Note: the PDK is modified. The flow below ran on IHP SG13G2 with a modified .lib file, in which the cells' delays, pin capacitances and power were randomly rescaled. The results are therefore not those of the original IHP SG13G2. The other PDK files (.lef, .gds, wire RC) are unchanged.

[src/rtl/sr_latch_driver.sv]
// Button front-end for the clocked SR latch: synchronizes and debounces the set/clear
// buttons, queues one request per channel and issues non-overlapping active-low strobes.
module sr_latch_driver #(
    parameter int DEBOUNCE_CYCLES = 16,
    parameter int PULSE_CYCLES    = 4,
    parameter int GAP_CYCLES      = 2
) (
    input  logic clk,
    input  logic rst,
    input  logic set_btn,
    input  logic clr_btn,
    output logic lat_c,
    output logic lat_s_n,
    output logic lat_r_n,
    output logic busy
);

    localparam int CW     = (DEBOUNCE_CYCLES > 1) ? $clog2(DEBOUNCE_CYCLES) : 1;
    localparam int PH_MAX = (PULSE_CYCLES > GAP_CYCLES) ? PULSE_CYCLES : GAP_CYCLES;
    localparam int PW     = $clog2(PH_MAX + 1);

    localparam logic [CW-1:0] DB_LAST    = CW'(DEBOUNCE_CYCLES - 1);
    localparam logic [PW-1:0] PULSE_LAST = PW'(PULSE_CYCLES - 1);
    localparam logic [PW-1:0] GAP_LAST   = PW'(GAP_CYCLES - 1);

    // Channel index 0 is set, index 1 is clear.
    localparam int CH_SET = 0;
    localparam int CH_CLR = 1;

    typedef enum logic [1:0] {
        IDLE  = 2'd0,
        DRIVE = 2'd1,
        GAP   = 2'd2
    } state_t;

    logic [1:0]    sync1_r;
    logic [1:0]    sync2_r;
    logic [1:0]    db_r;
    logic [1:0]    diff_s;
    logic [1:0]    flip_s;
    logic [1:0]    rise_s;
    logic [1:0]    pend_r;
    logic [1:0]    take_s;

    state_t        state_r;
    state_t        state_s;
    logic          sel_clr_r;
    logic          sel_clr_s;
    logic [PW-1:0] ph_cnt_r;
    logic [PW-1:0] ph_cnt_s;

    logic          lat_c_r;
    logic          lat_s_n_r;
    logic          lat_r_n_r;
    logic          busy_r;
    logic          lat_c_s;
    logic          lat_s_n_s;
    logic          lat_r_n_s;
    logic          busy_s;

    // Two-flop synchronizer for both raw buttons.
    always_ff @(posedge clk) begin
        if (rst) begin
            sync1_r <= 2'b00;
            sync2_r <= 2'b00;
        end else begin
            sync1_r <= {clr_btn, set_btn};
            sync2_r <= sync1_r;
        end
    end

    genvar g;
    generate
        for (g = 0; g < 2; g++) begin : g_deb
            logic [CW-1:0] cnt_r;

            // The debounced level flips only after DEBOUNCE_CYCLES consecutive disagreeing samples.
            assign diff_s[g] = sync2_r[g] ^ db_r[g];
            assign flip_s[g] = diff_s[g] && (cnt_r == DB_LAST);
            assign rise_s[g] = flip_s[g] && sync2_r[g];

            // Per-channel debounce counter and debounced level.
            always_ff @(posedge clk) begin
                if (rst) begin
                    cnt_r   <= {CW{1'b0}};
                    db_r[g] <= 1'b0;
                end else if (!diff_s[g]) begin
                    cnt_r   <= {CW{1'b0}};
                end else if (flip_s[g]) begin
                    cnt_r   <= {CW{1'b0}};
                    db_r[g] <= sync2_r[g];
                end else begin
                    cnt_r   <= cnt_r + {{(CW-1){1'b0}}, 1'b1};
                end
            end
        end
    endgenerate

    // Pending-request flags: a new press during the taking edge is kept, repeats merge.
    always_ff @(posedge clk) begin
        if (rst) begin
            pend_r <= 2'b00;
        end else begin
            pend_r <= (pend_r & ~take_s) | rise_s;
        end
    end

    // Next-state logic; the end of GAP launches directly if a request is waiting.
    always_comb begin
        state_s   = state_r;
        sel_clr_s = sel_clr_r;
        ph_cnt_s  = ph_cnt_r;
        take_s    = 2'b00;
        case (state_r)
            IDLE, GAP: begin
                if ((state_r == GAP) && (ph_cnt_r != GAP_LAST)) begin
                    ph_cnt_s = ph_cnt_r + {{(PW-1){1'b0}}, 1'b1};
                end else if (pend_r[CH_CLR]) begin
                    state_s        = DRIVE;
                    sel_clr_s      = 1'b1;
                    ph_cnt_s       = {PW{1'b0}};
                    take_s[CH_CLR] = 1'b1;
                end else if (pend_r[CH_SET]) begin
                    state_s        = DRIVE;
                    sel_clr_s      = 1'b0;
                    ph_cnt_s       = {PW{1'b0}};
                    take_s[CH_SET] = 1'b1;
                end else begin
                    state_s  = IDLE;
                    ph_cnt_s = {PW{1'b0}};
                end
            end
            DRIVE: begin
                if (ph_cnt_r == PULSE_LAST) begin
                    state_s  = GAP;
                    ph_cnt_s = {PW{1'b0}};
                end else begin
                    ph_cnt_s = ph_cnt_r + {{(PW-1){1'b0}}, 1'b1};
                end
            end
            default: begin
                state_s   = IDLE;
                sel_clr_s = 1'b0;
                ph_cnt_s  = {PW{1'b0}};
            end
        endcase
    end

    // Outputs decoded from the next state so they change on the same edge as the state.
    always_comb begin
        lat_c_s   = 1'b0;
        lat_s_n_s = 1'b1;
        lat_r_n_s = 1'b1;
        busy_s    = 1'b0;
        if (state_s == DRIVE) begin
            lat_c_s   = 1'b1;
            lat_s_n_s = sel_clr_s;
            lat_r_n_s = ~sel_clr_s;
            busy_s    = 1'b1;
        end else begin
            busy_s    = (state_s != IDLE);
        end
    end

    // FSM state register.
    always_ff @(posedge clk) begin
        if (rst) begin
            state_r   <= IDLE;
            sel_clr_r <= 1'b0;
            ph_cnt_r  <= {PW{1'b0}};
        end else begin
            state_r   <= state_s;
            sel_clr_r <= sel_clr_s;
            ph_cnt_r  <= ph_cnt_s;
        end
    end

    // Registered latch-side outputs.
    always_ff @(posedge clk) begin
        if (rst) begin
            lat_c_r   <= 1'b0;
            lat_s_n_r <= 1'b1;
            lat_r_n_r <= 1'b1;
            busy_r    <= 1'b0;
        end else begin
            lat_c_r   <= lat_c_s;
            lat_s_n_r <= lat_s_n_s;
            lat_r_n_r <= lat_r_n_s;
            busy_r    <= busy_s;
        end
    end

    assign lat_c   = lat_c_r;
    assign lat_s_n = lat_s_n_r;
    assign lat_r_n = lat_r_n_r;
    assign busy    = busy_r;

endmodule

[config.mk]
export PLATFORM = ihp-sg13g2
export DESIGN_NAME = sr_latch_driver
export DESIGN_NICKNAME = d
export VERILOG_FILES = /design/src/rtl/sr_latch_driver.sv
export SDC_FILE = /design/constraint.sdc
export NUM_CORES = 1
export LEC_CHECK = 0
export ABC_CLOCK_PERIOD_IN_PS = 2700
export BUFFER_PORTS_ARGS = -buffer_cell sg13g2_buf_2
export CAP_MARGIN = 0
export CORE_AREA = 18 18 81 84
export DETAILED_ROUTE_END_ITERATION = 8
export DIE_AREA = 0 0 99 102
export LIB_FILES = /design/modified/sg13g2_stdcell_typ_1p20V_25C.lib
export PLACE_DENSITY_LB_ADDON = 0.25
export SYNTH_ARGS = -nofsm -noshare
export SYNTH_HDL_FRONTEND = slang
export SYNTH_SLANG_ARGS = --single-unit
[constraint.sdc]
create_clock -name clk -period 2.7 [get_ports clk]
set_clock_uncertainty 0.15 [all_clocks]
set_input_delay 0.135 -clock clk [delete_from_list [all_inputs] [get_ports clk]]
set_output_delay 0.135 -clock clk [all_outputs]
set_load 0.01 [all_outputs]
[ihp-sg13g2_excerpts/config.mk]
# From ihp-sg13g2/config.mk (excerpt)
# A value set with ?= is a default, which the design's own settings replace.
export DONT_USE_CELLS += \
sg13g2_lgcp_1 \
sg13g2_sighold \
sg13g2_slgcp_1 \
sg13g2_dfrbp_2
export MIN_ROUTING_LAYER    ?= Metal2
export MAX_ROUTING_LAYER    ?= Metal5
[ihp-sg13g2_excerpts/tech.lef]
# From ihp-sg13g2/lef/sg13g2_tech.lef (excerpt)
LAYER Metal1
  TYPE ROUTING ;
  DIRECTION HORIZONTAL ;
  PITCH 0.42 ;
  WIDTH 0.16 ;
END Metal1
LAYER Metal2
  TYPE ROUTING ;
  DIRECTION VERTICAL ;
  PITCH 0.48 ;
  WIDTH 0.20 ;
END Metal2
LAYER Metal3
  TYPE ROUTING ;
  DIRECTION HORIZONTAL ;
  PITCH 0.42 ;
  WIDTH 0.20 ;
END Metal3
LAYER Metal4
  TYPE ROUTING ;
  DIRECTION VERTICAL ;
  PITCH 0.48 ;
  WIDTH 0.20 ;
END Metal4
LAYER Metal5
  TYPE ROUTING ;
  DIRECTION HORIZONTAL ;
  PITCH 0.42 ;
  WIDTH 0.20 ;
END Metal5
# From ihp-sg13g2/lef/sg13g2_stdcell.lef (excerpt)
SITE CoreSite
  CLASS CORE ;
  SIZE 0.48 BY 3.78 ;
END CoreSite
[ihp-sg13g2_excerpts/setRC.tcl]
# From ihp-sg13g2/setRC.tcl (excerpt)
# Resistance in kohm and capacitance in pF, per um of wire. Final timing uses extracted values instead.
set_layer_rc -layer Metal2 -resistance 2.53519E-03 -capacitance 1.69121E-04
set_layer_rc -layer Metal3 -resistance 1.54329E-03 -capacitance 1.82832E-04
set_layer_rc -layer Metal4 -resistance 6.31424E-04 -capacitance 1.66454E-04
set_layer_rc -layer Metal5 -resistance 6.84051E-04 -capacitance 8.57431E-05
set_wire_rc -signal -resistance 2.07259E-03 -capacitance 1.73072E-04
set_wire_rc -clock -resistance 2.48603E-03 -capacitance 1.44812E-04
[ihp-sg13g2_excerpts/modified/cells.lib]
/* Modified .lib (not the original IHP SG13G2 values) */
/* Excerpt of the modified library that the flow read. It holds, for a selection of cell families,
   the type with the most total area after synthesis of run 1. It also covers part of the worst
   setup path after layout of run 1. Some of that path's arcs have their delay table, with only the
   index points near the path's slews and loads. Further tables are examples, with their first few
   index points only. Everything else is left out. */
/* /design/modified/sg13g2_stdcell_typ_1p20V_25C.lib (modified) */
library (sg13g2_stdcell_typ_1p20V_25C) {
  delay_model : table_lookup;
  capacitive_load_unit (1,pf);
  leakage_power_unit : "1pW";
  time_unit : "1ns";
  voltage_unit : "1V";
  input_threshold_pct_fall : 50;
  input_threshold_pct_rise : 50;
  nom_voltage : 1.2;
  output_threshold_pct_fall : 50;
  output_threshold_pct_rise : 50;
  slew_lower_threshold_pct_fall : 20;
  slew_lower_threshold_pct_rise : 20;
  slew_upper_threshold_pct_fall : 80;
  slew_upper_threshold_pct_rise : 80;
  power_lut_template (POWER_7x7ds1) {
    variable_1 : input_transition_time;
    variable_2 : total_output_net_capacitance;
  }
  lu_table_template (TIMING_DELAY_7x7ds1) {
    variable_1 : input_net_transition;
    variable_2 : total_output_net_capacitance;
  }
  power_lut_template (passive_POWER_7x1ds1) {
    variable_1 : input_transition_time;
  }
  cell (sg13g2_a21oi_1) {
    area : 9.072;
    cell_leakage_power : 185.453;
    pin (Y) {
      direction : "output";
      function : "!((A1*A2)+B1)";
      max_capacitance : 0.3;
      timing () {
        related_pin : "A1";
        timing_sense : negative_unate;
        timing_type : combinational;
        cell_rise (TIMING_DELAY_7x7ds1) {
          index_1 ("0.0186, 0.0966");
          index_2 ("0.001, 0.0234");
          values ( \
            "0.0633288, 0.241249", \
            "0.0980745, 0.285069" \
          );
        }
      }
    }
    pin (A1) {
      direction : "input";
      capacitance : 0.00358656;
    }
    pin (A2) {
      direction : "input";
      capacitance : 0.00362889;
    }
    pin (B1) {
      direction : "input";
      capacitance : 0.00342517;
    }
  }
  cell (sg13g2_and2_1) {
    area : 9.072;
    cell_leakage_power : 137.61;
    pin (X) {
      direction : "output";
      function : "(A*B)";
      max_capacitance : 0.3;
      timing () {
        related_pin : "A";
        timing_sense : positive_unate;
        timing_type : combinational;
        cell_rise (TIMING_DELAY_7x7ds1) {
          index_1 ("0.0186, 0.0966, 0.174");
          index_2 ("0.001, 0.0234, 0.039");
          values ( \
            "0.0563529, 0.11482, 0.151967", \
            "0.0837141, 0.143008, 0.180091", \
            "0.101669, 0.161666, 0.198941" \
          );
        }
      }
    }
    pin (A) {
      direction : "input";
      capacitance : 0.00363586;
    }
    pin (B) {
      direction : "input";
      capacitance : 0.00362665;
    }
  }
  cell (sg13g2_buf_1) {
    area : 7.2576;
    cell_leakage_power : 179.817;
    pin (X) {
      direction : "output";
      function : "A";
      max_capacitance : 0.3;
      timing () {
        related_pin : "A";
        timing_sense : positive_unate;
        timing_type : combinational;
        cell_rise (TIMING_DELAY_7x7ds1) {
          index_1 ("0.0186, 0.0966, 0.174");
          index_2 ("0.001, 0.0234");
          values ( \
            "0.0586471, 0.136072", \
            "0.0979097, 0.176089", \
            "0.12247, 0.201519" \
          );
        }
      }
    }
    pin (A) {
      direction : "input";
      capacitance : 0.00289714;
    }
  }
  cell (sg13g2_dfrbpq_1) {
    area : 48.9888;
    cell_leakage_power : 439.044;
    pin (Q) {
      direction : "output";
      function : "IQ";
      max_capacitance : 0.3;
      timing () {
        related_pin : "CLK";
        timing_sense : non_unate;
        timing_type : rising_edge;
        cell_rise (TIMING_DELAY_7x7ds1) {
          index_1 ("0.0186, 0.0966");
          index_2 ("0.039, 0.0648");
          values ( \
            "0.233087, 0.296333", \
            "0.266758, 0.329688" \
          );
        }
      }
    }
    pin (CLK) {
      direction : "input";
      capacitance : 0.00312974;
      internal_power () {
        rise_power (passive_POWER_7x1ds1) {
          index_1 ("0.0186, 0.0966");
          values ( \
            "0.00894791, 0.00863501" \
          );
        }
      }
    }
    pin (D) {
      direction : "input";
      capacitance : 0.00160417;
    }
    pin (RESET_B) {
      direction : "input";
      capacitance : 0.00574793;
    }
    ff (IQ,IQN) {
      clear : "RESET_B'";
      clocked_on : "CLK";
      next_state : "D";
    }
  }
  cell (sg13g2_inv_1) {
    area : 5.4432;
    cell_leakage_power : 86.9444;
    pin (Y) {
      direction : "output";
      function : "!(A)";
      max_capacitance : 0.3;
      timing () {
        related_pin : "A";
        timing_sense : negative_unate;
        timing_type : combinational;
        cell_rise (TIMING_DELAY_7x7ds1) {
          index_1 ("0.0186, 0.0966, 0.174");
          index_2 ("0.001, 0.0234, 0.039");
          values ( \
            "0.0211816, 0.0874438, 0.131981", \
            "0.0410284, 0.1312, 0.177512", \
            "0.0509431, 0.165861, 0.217574" \
          );
        }
      }
    }
    pin (A) {
      direction : "input";
      capacitance : 0.00298215;
    }
  }
  cell (sg13g2_mux2_1) {
    area : 18.144;
    cell_leakage_power : 197.071;
    pin (X) {
      direction : "output";
      function : "(!S*A0)+(S*A1)";
      max_capacitance : 0.3;
      timing () {
        related_pin : "A0";
        timing_sense : positive_unate;
        timing_type : combinational;
        cell_rise (TIMING_DELAY_7x7ds1) {
          index_1 ("0.0186, 0.0966, 0.174");
          index_2 ("0.001, 0.0234, 0.039");
          values ( \
            "0.0824283, 0.156109, 0.202423", \
            "0.119481, 0.193509, 0.239924", \
            "0.144695, 0.219655, 0.266219" \
          );
        }
      }
    }
    pin (A0) {
      direction : "input";
      capacitance : 0.00275274;
    }
    pin (A1) {
      direction : "input";
      capacitance : 0.00285576;
    }
    pin (S) {
      direction : "input";
      capacitance : 0.00499981;
    }
  }
  cell (sg13g2_nand2_1) {
    area : 7.2576;
    cell_leakage_power : 105.619;
    pin (Y) {
      direction : "output";
      function : "!(A*B)";
      max_capacitance : 0.3;
      internal_power () {
        related_pin : "B";
        rise_power (POWER_7x7ds1) {
          index_1 ("0.0186, 0.0966");
          index_2 ("0.001, 0.0234, 0.039");
          values ( \
            "0.00101662, 0.00109351, 0.00108065", \
            "0.000937114, 0.00102257, 0.00102527" \
          );
        }
      }
    }
    pin (A) {
      direction : "input";
      capacitance : 0.00285707;
    }
    pin (B) {
      direction : "input";
      capacitance : 0.00294834;
    }
  }
  cell (sg13g2_nand3b_1) {
    area : 12.7008;
    pin (Y) {
      direction : "output";
      function : "!(!A_N*B*C)";
      max_capacitance : 0.3;
      timing () {
        related_pin : "C";
        timing_sense : negative_unate;
        timing_type : combinational;
        cell_fall (TIMING_DELAY_7x7ds1) {
          index_1 ("0.0966, 0.174");
          index_2 ("0.001, 0.0234");
          values ( \
            "0.0801084, 0.213334", \
            "0.0958142, 0.237846" \
          );
        }
      }
    }
    pin (A_N) {
      direction : "input";
      capacitance : 0.00220033;
    }
    pin (B) {
      direction : "input";
      capacitance : 0.00294336;
    }
    pin (C) {
      direction : "input";
      capacitance : 0.00295994;
    }
  }
  cell (sg13g2_nor2_1) {
    area : 7.2576;
    cell_leakage_power : 127.702;
    pin (Y) {
      direction : "output";
      function : "!(A+B)";
      max_capacitance : 0.3;
      internal_power () {
        related_pin : "B";
        rise_power (POWER_7x7ds1) {
          index_1 ("0.0186, 0.0966, 0.174");
          index_2 ("0.001, 0.0234, 0.039");
          values ( \
            "0.00161027, 0.00191146, 0.00191327", \
            "0.00155014, 0.00172886, 0.00175447", \
            "0.00166122, 0.00171292, 0.00172664" \
          );
        }
      }
    }
    pin (A) {
      direction : "input";
      capacitance : 0.00462183;
    }
    pin (B) {
      direction : "input";
      capacitance : 0.00443697;
    }
  }
  cell (sg13g2_nor2b_1) {
    area : 9.072;
    pin (Y) {
      direction : "output";
      function : "!(A+!B_N)";
      max_capacitance : 0.3;
      timing () {
        related_pin : "B_N";
        timing_sense : positive_unate;
        timing_type : combinational;
        cell_rise (TIMING_DELAY_7x7ds1) {
          index_1 ("0.0966, 0.174, 0.3294");
          index_2 ("0.0234, 0.039");
          values ( \
            "0.267793, 0.369573", \
            "0.29236, 0.394103", \
            "0.327918, 0.429898" \
          );
        }
      }
    }
    pin (A) {
      direction : "input";
      capacitance : 0.00444369;
    }
    pin (B_N) {
      direction : "input";
      capacitance : 0.00344421;
    }
  }
  cell (sg13g2_o21ai_1) {
    area : 9.072;
    cell_leakage_power : 214.022;
    pin (Y) {
      direction : "output";
      function : "!((A1+A2)*B1)";
      max_capacitance : 0.3;
      timing () {
        related_pin : "A1";
        timing_sense : negative_unate;
        timing_type : combinational;
        cell_rise (TIMING_DELAY_7x7ds1) {
          index_1 ("0.0186, 0.0966, 0.174");
          index_2 ("0.001, 0.0234");
          values ( \
            "0.0828835, 0.277297", \
            "0.118232, 0.31748", \
            "0.141216, 0.351869" \
          );
        }
      }
    }
    pin (A1) {
      direction : "input";
      capacitance : 0.0047876;
    }
    pin (A2) {
      direction : "input";
      capacitance : 0.00474365;
    }
    pin (B1) {
      direction : "input";
      capacitance : 0.00455767;
    }
  }
  cell (sg13g2_or2_1) {
    area : 9.072;
    cell_leakage_power : 155.108;
    pin (X) {
      direction : "output";
      function : "(A+B)";
      max_capacitance : 0.3;
      timing () {
        related_pin : "A";
        timing_sense : positive_unate;
        timing_type : combinational;
        cell_rise (TIMING_DELAY_7x7ds1) {
          index_1 ("0.0966, 0.174, 0.3294");
          index_2 ("0.001, 0.0234, 0.039");
          values ( \
            "0.122525, 0.209637, 0.266603", \
            "0.153921, 0.242172, 0.299085", \
            "0.199366, 0.290101, 0.346879" \
          );
        }
      }
    }
    pin (A) {
      direction : "input";
      capacitance : 0.00306125;
    }
    pin (B) {
      direction : "input";
      capacitance : 0.00284843;
    }
  }
  cell (sg13g2_tiehi) {
    area : 7.2576;
    cell_leakage_power : 81.2925;
    pin (L_HI) {
      direction : "output";
      function : "1";
    }
  }
  cell (sg13g2_xor2_1) {
    area : 14.5152;
    cell_leakage_power : 218.084;
    pin (X) {
      direction : "output";
      function : "(A^B)";
      max_capacitance : 0.3;
      timing () {
        related_pin : "A";
        timing_sense : non_unate;
        timing_type : combinational;
        cell_rise (TIMING_DELAY_7x7ds1) {
          index_1 ("0.0186, 0.0966, 0.174");
          index_2 ("0.001, 0.0234, 0.039");
          values ( \
            "0.0569644, 0.184947, 0.272602", \
            "0.0847194, 0.217054, 0.304994", \
            "0.101704, 0.244081, 0.332758" \
          );
        }
      }
    }
    pin (A) {
      direction : "input";
      capacitance : 0.00637725;
    }
    pin (B) {
      direction : "input";
      capacitance : 0.00570053;
    }
  }
}
The following results are with the modified .lib, not the original.
# Word level (Yosys, flattened, before mapping)
# Cells that the tools add are included.
# classes
n_addsub	3
n_reduce_logical	13
n_eq_ne	7
bitwise_logic	9
muxes	19
# op_table
operator	count
two-way mux 1 bit	10
adder 4 x 1 -> 4 bit (second input constant)	2
equality test 4 bit (second input constant)	2
two-way mux 2 bit	4
two-way mux 3 bit	2
case mux 3 bit (2 select lines)	1
OR reduction 3 bit	2
logical AND 1 bit	5
equality test 2 x 1 -> 1 bit (second input constant)	2
NOT 1 bit	4
case mux 2 bit (2 select lines)	1
AND reduction 2 bit	2
OR reduction 2 bit	2
adder 3 x 1 -> 3 bit (second input constant)	1
equality test 3 x 2 -> 1 bit (second input constant)	1
inequality test 3 x 1 -> 1 bit (second input constant)	1
bitwise AND 2 bit	1
equality test 2 bit (second input constant)	1
zero test 2 bit	1
NOT 2 bit	1
bitwise OR 2 bit	1
case mux 1 bit (2 select lines)	1
nonzero test 2 bit	1
bitwise XOR 1 bit	2
# word_totals
regBits	26
out_inout_bits	4
inputBits	4

# Depth between registers and ports, before layout
# Gate-level depths: netlist of run 1.
# logic_depth
word_depth	7
depth_mapped	5
mapped_depth_nobuf	5

# Worst setup path before layout of run 1
# Ideal clock, no wire load.
# synth_path
path_kind	flip-flop to flip-flop
startpoint	reg state_r[0]
endpoint	reg ph_cnt_r[2]
setup_time_ps	121
t_required_ps	2429
path_slack_ps	1542
arrival_time_ps	886
period_less_slack_ps	1158
stages_incl_launch_ff	5
cell_sequence	dfrbpq_1 > nor2b_1 > or2_1 > nand3_1 > a21oi_1
# synth_between
elab_chain_cells	4
word_cells_on_any_way	7
# synth_rtl
item	line_no	text
start: declaration	45	state_t state_r;
start signal: assignment	172	state_r <= state_s;
equality test 2 bit	114, 116	
logical AND 1 bit	116	if ((state_r == GAP) && (ph_cnt_r != GAP_LAST)) begin
two-way mux 3 bit	116	
case mux 3 bit (2 select lines) *	114	case (state_r)
end signal: assignment	170	ph_cnt_r <= {PW{1'b0}};
end signal: assignment	174	ph_cnt_r <= ph_cnt_s;
end: declaration	49	logic [PW-1:0] ph_cnt_r;
# Mark *: on every way between the ends. The rest lies on a longest branch, timed or not.
# A chain may end at the register's enable or synchronous reset.

# Final worst setup path of run 1
# layout_path
startpoint	reg state_r[0]
endpoint	reg ph_cnt_r[1]
# Same word-level chain as after synthesis.

# The excerpt's cells in the synthesized netlist of run 1
# synth_cells_by_type
lib_cell	count	area_um2
dfrbpq_1	25	1224.7
nor2_1	16	116.1
nand2_1	12	87.1
xor2_1	6	87.1
nor2b_1	8	72.6
a21oi_1	7	63.5
o21ai_1	5	45.4
and2_1	4	36.3
nand3b_1	2	25.4
mux2_1	1	18.1
or2_1	2	18.1
inv_1	2	10.9
buf_1	1	7.3
tiehi	1	7.3
other types (12)	20	221.4
total	112	2041.2

# Worst setup path after layout of run 1, arc by arc
# Extracted parasitics: loads include the wires, and delays are computed at the effective capacitance, not at the whole load.
# layout_launch
path_kind	flip-flop to flip-flop
launch_clock_arrival_ns	0.2515
# layout_path_arcs
lib_cell	pins	edge_in_out	input_wire_delay_ns	in_slew_ns	load_pF	arc_delay_ns	out_arrival_ns
dfrbpq_1	CLK -> Q	rise -> rise	0.0000	0.0860	0.0393	0.2627	0.5142
nor2b_1	B_N -> Y	rise -> rise	0.0004	0.1444	0.0267	0.3042	0.8188
or2_1	A -> X	rise -> rise	0.0002	0.2620	0.0155	0.2376	1.0565
nand3b_1	C -> Y	rise -> fall	0.0001	0.0980	0.0065	0.1130	1.1697
a21oi_1	A1 -> Y	fall -> rise	0.0001	0.0844	0.0023	0.1036	1.2733
# layout_path_end
arrival_time_ns	1.2733
t_required_ns	2.6966
path_slack_ns	1.4233

The following results are with the modified .lib, not the original.
==> results of run 1 <==
final timing paths:
path	end	cells past startpoint	startpoint	slack [ps]
min	sync2_r[0]	1	sync1_r[0]	120
max	ph_cnt_r[1]	4	state_r[0]	1420
min reg2reg	sync2_r[0]	1	sync1_r[0]	120
max reg2reg	ph_cnt_r[1]	4	state_r[0]	1420
state kept, by name (all words and copies together), names as in the netlist:
signal and count:
busy 1, db_r 2, g_deb.cnt_r 8, lat_r_n 1
lat_s_n 1, pend_r 2, ph_cnt_r 3, sel_clr_r 1
state_r 2, sync1_r 2, sync2_r 2
worst reg2reg max path, delay by kind of cell, from the launching register on:
| kind | cells | stage delay [ps] |
|---|---|---|
| compound gates | 1 | 100 |
| simple gates | 3 | 650 |
| flops | 1 | 260 |
where the power goes:
| group | switching (W) | internal, W |
|---|---|---|
| registers | 0.00000157 | 0.000398 |
| logic | 0.00000982 | 0.00000506 |
| clock network | 0.0000844 | 0.0000517 |
logic make-up after synthesis:
| kind of cell | count (synthesis) |
|---|---|
| AO/OA/AOI/OAI | 14 |
| XOR/XNOR | 8 |
| buffers and inverters | 3 |
| flip-flops | 25 |
| multiplexers | 1 |
| other | 1 |
| AND/OR/NAND/NOR | 60 |
stage by stage:
step                      hold WS, ps  instance area, um2
after detailed placement         98.5                2290
after CTS                         121                2410
after global placement           91.4                2290
after global routing              130                2410
after floorplan                  78.7                2220
final                             115                2410
layer usage:
layer | up-vias | share of wire (%) | GRT usage, %
Metal5 | - | 0 | 0
Metal2 | 326 | 56 | 10.7
Metal4 | 0 | 2.3 | 0
Metal3 | 16 | 41 | 6.39
Metal1 | 450 | - | -
area by class of cell:
type                       instances  area (um2)  area share, %
clock buffer                       8        72.6           3.01
inverter                           2        10.9          0.452
multi-input combinational         83         791           32.9
sequential                        25        1220           50.9
tie                               25         181           7.54
timing repair buffer              12         127           5.28
synthesized netlist by cell type:
cell type         n
sg13g2_dfrbpq_1  25
sg13g2_nor2_1    16
sg13g2_nand2_1   12
sg13g2_nor2b_1    8
sg13g2_a21oi_1    7
sg13g2_nand3_1    6
sg13g2_xor2_1     6
sg13g2_o21ai_1    5
sg13g2_and2_1     4
sg13g2_inv_1      2
sg13g2_nand3b_1   2
sg13g2_nand4_1    2
sg13g2_nor3_1     2
sg13g2_or2_1      2
sg13g2_xnor2_1    2
sg13g2_a21o_1     1
sg13g2_a221oi_1   1
sg13g2_and3_1     1
sg13g2_buf_1      1
sg13g2_mux2_1     1
sg13g2_nand2b_1   1
sg13g2_nand2b_2   1
sg13g2_nor2_2     1
sg13g2_nor2b_2    1
sg13g2_or2_2      1
sg13g2_tiehi      1
timing repair:
item,in CTS,in global routing
hold buffers,3,0
endpoints found under the hold margin,3,0
endpoints found under the setup margin,0,0
==> impl_metrics.json, run 1 <==
{
  "setup_violations": 0,
  "drc_errors": 0,
  "syn-instance-count": 112,
  "max-clock-path-buffers": 2,
  "final_max_slew_viol_count": 0,
  "post_synth_instance_area_mm2": 0.00204,
  "relative_slew_margins_pct": 88.0,
  "synth-xor-area-share_pct": 5.69,
  "vias_in_the_first_global_route": 796,
  "stdcell_count": 155,
  "place.gp.congestion": 0.455,
  "cts_buffers": 5,
  "tns_ps": 0,
  "grt_remaining_overflow": 0,
  "kind_of_end_point_of_the_critical_path": "register",
  "compound_cell_area_share_of_the_yosys_netlist_pct": 6.67,
  "io_buffer_count": 7,
  "ys_top_cells_by_area": "sg13g2_dfrbpq_1, sg13g2_nor2_1, sg13g2_nand2_1, sg13g2_xor2_1, sg13g2_nor2b_1",
  "io_pins": 8,
  "post-route-period-util_pct": 47.3,
  "status": "completed",
  "cp-start-kind": "register",
  "setup_ws_ps": 1420,
  "cp_class": "register to register",
  "die-width_um": 99,
  "pin_count_of_the_biggest_net_entering_global_routing": 9,
  "synth.area.mux_share_pct": 0.889,
  "finish.utilization_pct": 60.0,
  "routed-via-count": 792,
  "finalWorstPathRequiredPeriod_ps": 1280,
  "post_synth_and_or_nand_nor_area_fraction_pct": 25.5,
  "largest_vdd_supply_drop_mv": 2.55,
  "worst_path_max_delay_cell": "sg13g2_nor2b_1",
  "place.detailed.hpwl_um": 1980,
  "dr.first_iter.drc_count": 26,
  "final.fill_count": 216,
  "tap_cells": 0,
  "worst_skew_pair.late_latency_ps": 260,
  "worstHoldPathType": "register to register",
  "clk_root_buffer_cell": "sg13g2_buf_2",
  "area_growth_pct": 18.0,
  "synth_top_cell_area_share_pct": 60.0,
  "cts_max_level": 2,
  "critical_path.top_delay_family": "simple AND/OR/NAND/NOR gates",
  "detail-route-antenna-nets": 0,
  "initial_utilization_pct": 50.9,
  "dpl_worst_slack_ps": 1460,
  "row_count": 17,
  "tritoncts": "done",
  "antenna_found_initial": 0,
  "routedLengthmetal2_um": 1410,
  "antenna-diode-count": 0,
  "wl_metal4_um": 59,
  "ys_ff_latch": 25,
  "nets": 158,
  "design_power_total_w": 0.000551,
  "firstDrtPassIters": 4,
  "drive_above_1_share_pct": 12.3,
  "die-area_mm2": 0.0101,
  "timing_worst_slew_pin_value_ps": 300,
  "grt_util_all_layers_pct": 4.16,
  "arrival_ps": 1270,
  "synth_largest_area_cell": "sg13g2_dfrbpq_1",
  "post_cts_resized": 0,
  "post-place-cells": 144,
  "worstPathMaxFanout": 8,
  "detail_route.wirelength_um": 2520,
  "cts.sink_count": 25,
  "worstPathRequired_ps": 2700,
  "power.static_leakage_nw": 147,
  "layout.cells.most_common_list": "sg13g2_dfrbpq_1, sg13g2_tiehi, sg13g2_nor2_1",
  "maxClockFrequency_ghz": 0.783,
  "floorplan.die.height_um": 102,
  "timing.critical_path.slowest_cell_delay_ps": 300,
  "viasPerCell": 5.11,
  "report.final.hold_viol_count": 0,
  "wl_per_cell_um": 16.2,
  "critPathBufInv": 0,
  "core_region_area_mm2": 0.00401,
  "power_per_cell_area_mw_per_mm2": 229,
  "postCtsSetupBuffers": 0,
  "synth.yosys.warnings": 1,
  "grt_setup_unrepaired": "no",
  "netlist-cell-type-count": 26,
  "maxCapViolations": 0,
  "post_synth.cell_area_avg_um2": 18.2,
  "clk_pin_slew_worst_paths_ps": 100,
  "main_combinational_cell_family_by_area_after_synthesis": "simple AND/OR/NAND/NOR gates",
  "path_cells": "nor2b_1 > or2_1 > nand3b_1 > a21oi_1",
  "drv_fanout": 0,
  "synth_sequential_area_ratio_pct": 60.0,
  "grt_pass1_wl_um": 4460,
  "routed-wl-metal3_um": 1040
}
Power figures use the tool's default switching activity.
==> run 2: changes to the inputs <==
Settings changed: ABC_AREA set to 1, ABC_CLOCK_PERIOD_IN_PS 2700 to 1200.
Clock period 2.7 ns to 1.2 ns, I/O delays scaled along.
The following results are with the modified .lib, not the original.
==> impl_metrics.json, run 2 <==
{
  "pin_count_of_the_biggest_net_entering_global_routing": 9,
  "worstPathRequired_ps": 1220,
  "tns_ps": 0,
  "floorplan.die.height_um": 102,
  "post_synth_and_or_nand_nor_area_fraction_pct": 28.5,
  "ys_ff_latch": 25,
  "compound_cell_area_share_of_the_yosys_netlist_pct": 1.71,
  "netlist-cell-type-count": 20,
  "routed-wl-metal3_um": 989,
  "cp_class": "input pin to register",
  "worstHoldPathType": "register to register",
  "worst_skew_pair.late_latency_ps": 270,
  "io_pins": 8,
  "wl_metal4_um": 53,
  "firstDrtPassIters": 5,
  "grt_util_all_layers_pct": 4.05,
  "drive_above_1_share_pct": 17.3,
  "setup_violations": 0,
  "maxCapViolations": 0,
  "cts_buffers": 5,
  "cts_max_level": 2,
  "clk_pin_slew_worst_paths_ps": 90,
  "regMostFlops": "g_deb.cnt_r",
  "power_per_cell_area_mw_per_mm2": 499,
  "syn-instance-count": 135,
  "report.final.hold_viol_count": 0,
  "status": "completed",
  "synth_sequential_area_ratio_pct": 57.7,
  "die-area_mm2": 0.0101,
  "antenna-diode-count": 0,
  "die-width_um": 99,
  "main_combinational_cell_family_by_area_after_synthesis": "simple AND/OR/NAND/NOR gates",
  "tap_cells": 0,
  "cp-start-kind": "input pin",
  "synth.yosys.warnings": 1,
  "final_common_cell": "sg13g2_inv_1",
  "synth-xor-area-share_pct": 1.37,
  "clk_root_buffer_cell": "sg13g2_buf_2",
  "design_power_total_w": 0.00124,
  "synthFlopType": "sg13g2_dfrbpq_1",
  "routed-via-count": 798,
  "worstPathMaxFanout": 8,
  "relative_slew_margins_pct": 94.1,
  "core_region_area_mm2": 0.00401,
  "layout.cells.most_common_list": "sg13g2_inv_1, sg13g2_nand2_1, sg13g2_dfrbpq_1, sg13g2_tiehi, sg13g2_buf_2",
  "io_buffer_count": 7,
  "drv_fanout": 0,
  "drc_errors": 0,
  "largest_register_ffs": 8,
  "row_count": 17,
  "grt_setup_unrepaired": "no",
  "initial_utilization_pct": 52.9,
  "cts.sink_count": 25,
  "grt_pass1_wl_um": 4280,
  "area_growth_pct": 16.8,
  "routedLengthmetal2_um": 1420,
  "timing_worst_slew_pin_value_ps": 147,
  "kind_of_end_point_of_the_critical_path": "register",
  "maxClockFrequency_ghz": 0.978,
  "post-route-period-util_pct": 85.2,
  "yosys.cell_count.top_type": "sg13g2_inv_1",
  "final_max_slew_viol_count": 0,
  "detail-route-antenna-nets": 0,
  "place.detailed.hpwl_um": 1880,
  "layout_top_registers": "g_deb.cnt_r x8, ph_cnt_r x3",
  "detail_route.wirelength_um": 2470,
  "dr.first_iter.drc_count": 35,
  "largest_vdd_supply_drop_mv": 3.28,
  "nets": 182,
  "synth_largest_area_cell": "sg13g2_dfrbpq_1",
  "synth.cells.most_frequent": "sg13g2_inv_1, sg13g2_nand2_1, sg13g2_dfrbpq_1, sg13g2_nand3_1, sg13g2_nand2b_1",
  "ys_top_cells_by_area": "sg13g2_dfrbpq_1, sg13g2_nand2_1, sg13g2_inv_1, sg13g2_nand3_1, sg13g2_nand2b_1",
  "viasPerCell": 4.46,
  "finalWorstPathRequiredPeriod_ps": 1020,
  "tritoncts": "done",
  "power.static_leakage_nw": 139,
  "place.gp.congestion": 0.453,
  "synth.area.mux_share_pct": 0,
  "post_synth_instance_area_mm2": 0.00212,
  "dpl_worst_slack_ps": 275,
  "wl_per_cell_um": 13.8,
  "max-clock-path-buffers": 2,
  "grt_remaining_overflow": 0,
  "antenna_found_initial": 0,
  "post_synth.cell_area_avg_um2": 15.7,
  "arrival_ps": 1040,
  "setup_ws_ps": 178,
  "vias_in_the_first_global_route": 829,
  "synth_top_cell_area_share_pct": 57.7
}
[run 2: cell count changes after synthesis, moves of 5 or more]
| cell | previous run | this run |
|---|---|---|
| sg13g2_a21oi_1 | 7 | 0 |
| sg13g2_inv_1 | 2 | 29 |
| sg13g2_nand2_1 | 12 | 27 |
| sg13g2_nand2_2 | 0 | 7 |
| sg13g2_nand2b_1 | 1 | 12 |
| sg13g2_nand3_1 | 6 | 13 |
| sg13g2_nor2_1 | 16 | 0 |
| sg13g2_nor2b_1 | 8 | 0 |
| sg13g2_xor2_1 | 6 | 1 |
[run 2: worst max-delay path: stages]
cell and delay, ps:
sg13g2_dlygate4sd3_1 420, sg13g2_buf_2 110, sg13g2_inv_2 80, sg13g2_nand2_1 120, sg13g2_nor2_2 120, sg13g2_nand3_1 90, sg13g2_inv_1 40
[run 2: cells by family after synthesis]
kind of cell | count (synthesis)
xor+xnor | 2
compound gates | 4
other cells | 1
flops | 25
simple gates | 68
buf+inv | 35
[run 2: final cells by class]
| class | instances | area, um2 |
|---|---|---|
| clock buffer | 8 | 72.6 |
| fill | 222 | 1530 |
| inverter | 34 | 198 |
| multi-input combinational | 74 | 670 |
| sequential | 25 | 1220 |
| tie | 25 | 181 |
| timing repair buffer | 13 | 134 |
[run 2: timing repair]
item,4_1_cts,5_1_grt
gates resized for setup,0,0
hold endpoints to repair,8,0
setup buffers,0,0
hold buffers,3,0
endpoints found under the setup margin,0,0
[run 2: path summary, 6_finish.rpt]
| kind | from | to | slack [ps] | cells past startpoint |
|---|---|---|---|---|
| setup / recovery | rst | g_deb[1].cnt_r[2] | 180 | 7 |
| hold / removal | sync1_r[0] | sync2_r[0] | 90 | 2 |
| setup reg to reg | state_r[0] | busy | 250 | 7 |
| hold reg to reg | sync1_r[0] | sync2_r[0] | 90 | 2 |
[run 2: where the power goes]
group	internal, W	total (W)	switching, W
clock	0.000116	0.000305	0.000188
sequential	0.000897	0.000899	0.00000253
combinational	0.0000112	0.0000338	0.0000227
[run 2: through the flow]
step | std cells | util [%] | hold slack (ps) | area, um2
2_1_floorplan | 159 | - | -11.4 | 2300
4_1_cts | 179 | 61.9 | 95.0 | 2480
3_5_place_dp | 168 | 58.8 | 69.4 | 2360
6_report | 179 | 61.9 | 91.8 | 2480
5_1_grt | 179 | 61.9 | 112 | 2480
3_3_place_gp | 168 | 58.8 | 65.9 | 2360
[run 2: routing by layer]
| layer | vias to the layer above | share of wire [%] | GRT usage (%) |
|---|---|---|---|
| Metal4 | 0 | 2.2 | 0 |
| Metal1 | 478 | - | - |
| Metal2 | 313 | 58 | 10.4 |
| Metal3 | 7 | 40 | 6.21 |
| Metal5 | - | 0 | 0 |
==> run 3: changes to the inputs <==
--- a/config.mk
+++ b/config.mk
@@ -15,4 +15,5 @@
 export LIB_FILES = /design/modified/sg13g2_stdcell_typ_1p20V_25C.lib
 export PLACE_DENSITY_LB_ADDON = 0.25
+export RECOVER_POWER = 100
 export SYNTH_ARGS = -nofsm -noshare
 export SYNTH_HDL_FRONTEND = slang
--- a/constraint.sdc
+++ b/constraint.sdc
@@ -3,3 +3,3 @@
 set_input_delay 0.06 -clock clk [delete_from_list [all_inputs] [get_ports clk]]
 set_output_delay 0.06 -clock clk [all_outputs]
-set_load 0.01 [all_outputs]
+set_load 0.05 [all_outputs]
The following results are with the modified .lib, not the original.
==> impl_metrics.json, run 3 (same netlist as run 2, synthesis figures left out) <==
{
  "floorplan.die.height_um": 102,
  "largest_vdd_supply_drop_mv": 3.26,
  "area_growth_pct": 15.4,
  "cp_class": "register to register",
  "dr.first_iter.drc_count": 26,
  "dpl_worst_slack_ps": 275,
  "io_buffer_count": 7,
  "final_common_cell": "sg13g2_nand2_1",
  "drv_fanout": 0,
  "p_sw_w": 0.000212,
  "grt_remaining_overflow": 0,
  "fin_area_mm2": 0.00245,
  "worstHoldPathType": "register to register",
  "design_power_total_w": 0.00124,
  "core_region_area_mm2": 0.00401,
  "worstPathRequired_ps": 1220,
  "setup_violations": 0,
  "worst_skew_pair.late_latency_ps": 260,
  "timing_worst_slew_pin_value_ps": 261,
  "pin_count_of_the_biggest_net_entering_global_routing": 9,
  "comb_power_share_pct": 2.7,
  "maxClockFrequency_ghz": 0.960,
  "detail_route.wirelength_um": 2450,
  "nets": 182,
  "final.fill_count": 225,
  "maxCapViolations": 0,
  "die-area_mm2": 0.0101,
  "cts.sink_count": 25,
  "io_pins": 8,
  "largest_register_ffs": 8,
  "tap_cells": 0,
  "place.detailed.hpwl_um": 1880,
  "drc_errors": 0,
  "postCtsSetupBuffers": 0,
  "antenna_found_initial": 0,
  "post-route-period-util_pct": 86.8,
  "place.gp.congestion": 0.453,
  "power.static_leakage_nw": 140,
  "p_clk_share_pct": 24.5,
  "antenna-diode-count": 0,
  "grt_setup_unrepaired": "no",
  "firstDrtPassIters": 5,
  "cts_buffers": 5,
  "tns_ps": 0,
  "routed-wl-metal3_um": 982,
  "clk_pin_slew_worst_paths_ps": 90,
  "wl_per_cell_um": 13.7,
  "max-clock-path-buffers": 2,
  "power_per_cell_area_mw_per_mm2": 505,
  "arrival_ps": 1060,
  "report.final.hold_viol_count": 0,
  "setup_ws_ps": 158,
  "layout_top_registers": "g_deb.cnt_r x8, ph_cnt_r x3",
  "power.sequential.fraction_pct": 72.7,
  "grt_util_all_layers_pct": 4.05,
  "detail-route-antenna-nets": 0,
  "dr.max_layer_used": "Metal4",
  "finalWorstPathRequiredPeriod_ps": 1040,
  "routedLengthmetal2_um": 1410,
  "cts_max_level": 2,
  "relative_slew_margins_pct": 89.6,
  "viasPerCell": 4.43,
  "stdcell_count": 179,
  "post_dp_cell_area_mm2": 0.00236,
  "grt_pass1_wl_um": 4280,
  "kind_of_end_point_of_the_critical_path": "register",
  "cts_hold_buffers": 3,
  "post_cts_resized": 0,
  "cp-start-kind": "register",
  "final_max_slew_viol_count": 0,
  "worstPathMaxFanout": 4,
  "post-place-cells": 168,
  "regMostFlops": "g_deb.cnt_r",
  "internal_power_w": 0.00102,
  "status": "completed",
  "routed-via-count": 793,
  "tritoncts": "done",
  "power_switching_share_pct": 17.2,
  "drive_above_1_share_pct": 11.2,
  "die-width_um": 99,
  "row_count": 17,
  "initial_utilization_pct": 52.9,
  "clk_root_buffer_cell": "sg13g2_buf_2",
  "vias_in_the_first_global_route": 829,
  "layout.cells.most_common_list": "sg13g2_nand2_1, sg13g2_inv_1, sg13g2_dfrbpq_1, sg13g2_tiehi, sg13g2_nand3_1",
  "wl_metal4_um": 56
}
## run 3: cell count changes in the layout (fill, tap and decap cells not counted)
cell,delta
sg13g2_nand2_1,+5
sg13g2_nand2_2,-5
sg13g2_buf_1,+5
sg13g2_nor2b_2,-1
sg13g2_buf_2,-5
sg13g2_nor2b_1,+1
## run 3: layout make-up
cell class                      instances  area [um2]  area share (%)
Clock buffer                            8        72.6            2.96
Inverter                               34         198            8.07
Multi-Input combinational cell         74         648            26.4
Sequential cell                        25        1220            50.0
Tie cell                               25         181            7.41
Timing Repair Buffer                   13         125            5.11
## run 3: worst paths after layout
check	slack, ps	depth (start not counted)	startpoint	to
hold reg to reg	90	2	sync1_r[0]	sync2_r[0]
hold / removal	90	2	sync1_r[0]	sync2_r[0]
setup / recovery	160	8	g_deb[0].cnt_r[1]	pend_r[0]
setup reg to reg	160	8	g_deb[0].cnt_r[1]	pend_r[0]
## run 3: critical path, cell delays in order (launching register included)
cell and delay (ps):
sg13g2_dfrbpq_1 190, sg13g2_nand2_1 90, sg13g2_inv_2 40, sg13g2_nand2_2 60
sg13g2_nor2b_1 180, sg13g2_nand3_1 110, sg13g2_nand2_1 50, sg13g2_nand2_1 50
sg13g2_inv_1 30
## run 3: per-stage QoR
step | util, % | hold slack [ps]
after global routing | 61.1 | 112
after CTS | 61.9 | 95.0
after global placement | 58.8 | 65.9
after detailed placement | 58.8 | 69.4
after floorplan | - | -11.4
final | 61.1 | 91.5
## run 3: power by group through the flow
stage	Clock (W)	Combinational (W)	Sequential, W
6_report	0.000303	0.0000335	0.000899
5_1_grt	0.000351	0.0000394	0.000897
3_3_place_gp	0	0.0000266	0.000923
2_1_floorplan	0	0.0000224	0.000923
3_5_place_dp	0	0.0000274	0.000923
4_1_cts	0.000318	0.0000329	0.000898
## run 3: metal layers
| layer | vias to the layer above | track usage (%) |
|---|---|---|
| Metal1 | 479 | - |
| Metal2 | 307 | 10.4 |
| Metal3 | 7 | 6.21 |
| Metal4 | 0 | 0 |
| Metal5 | - | 0 |
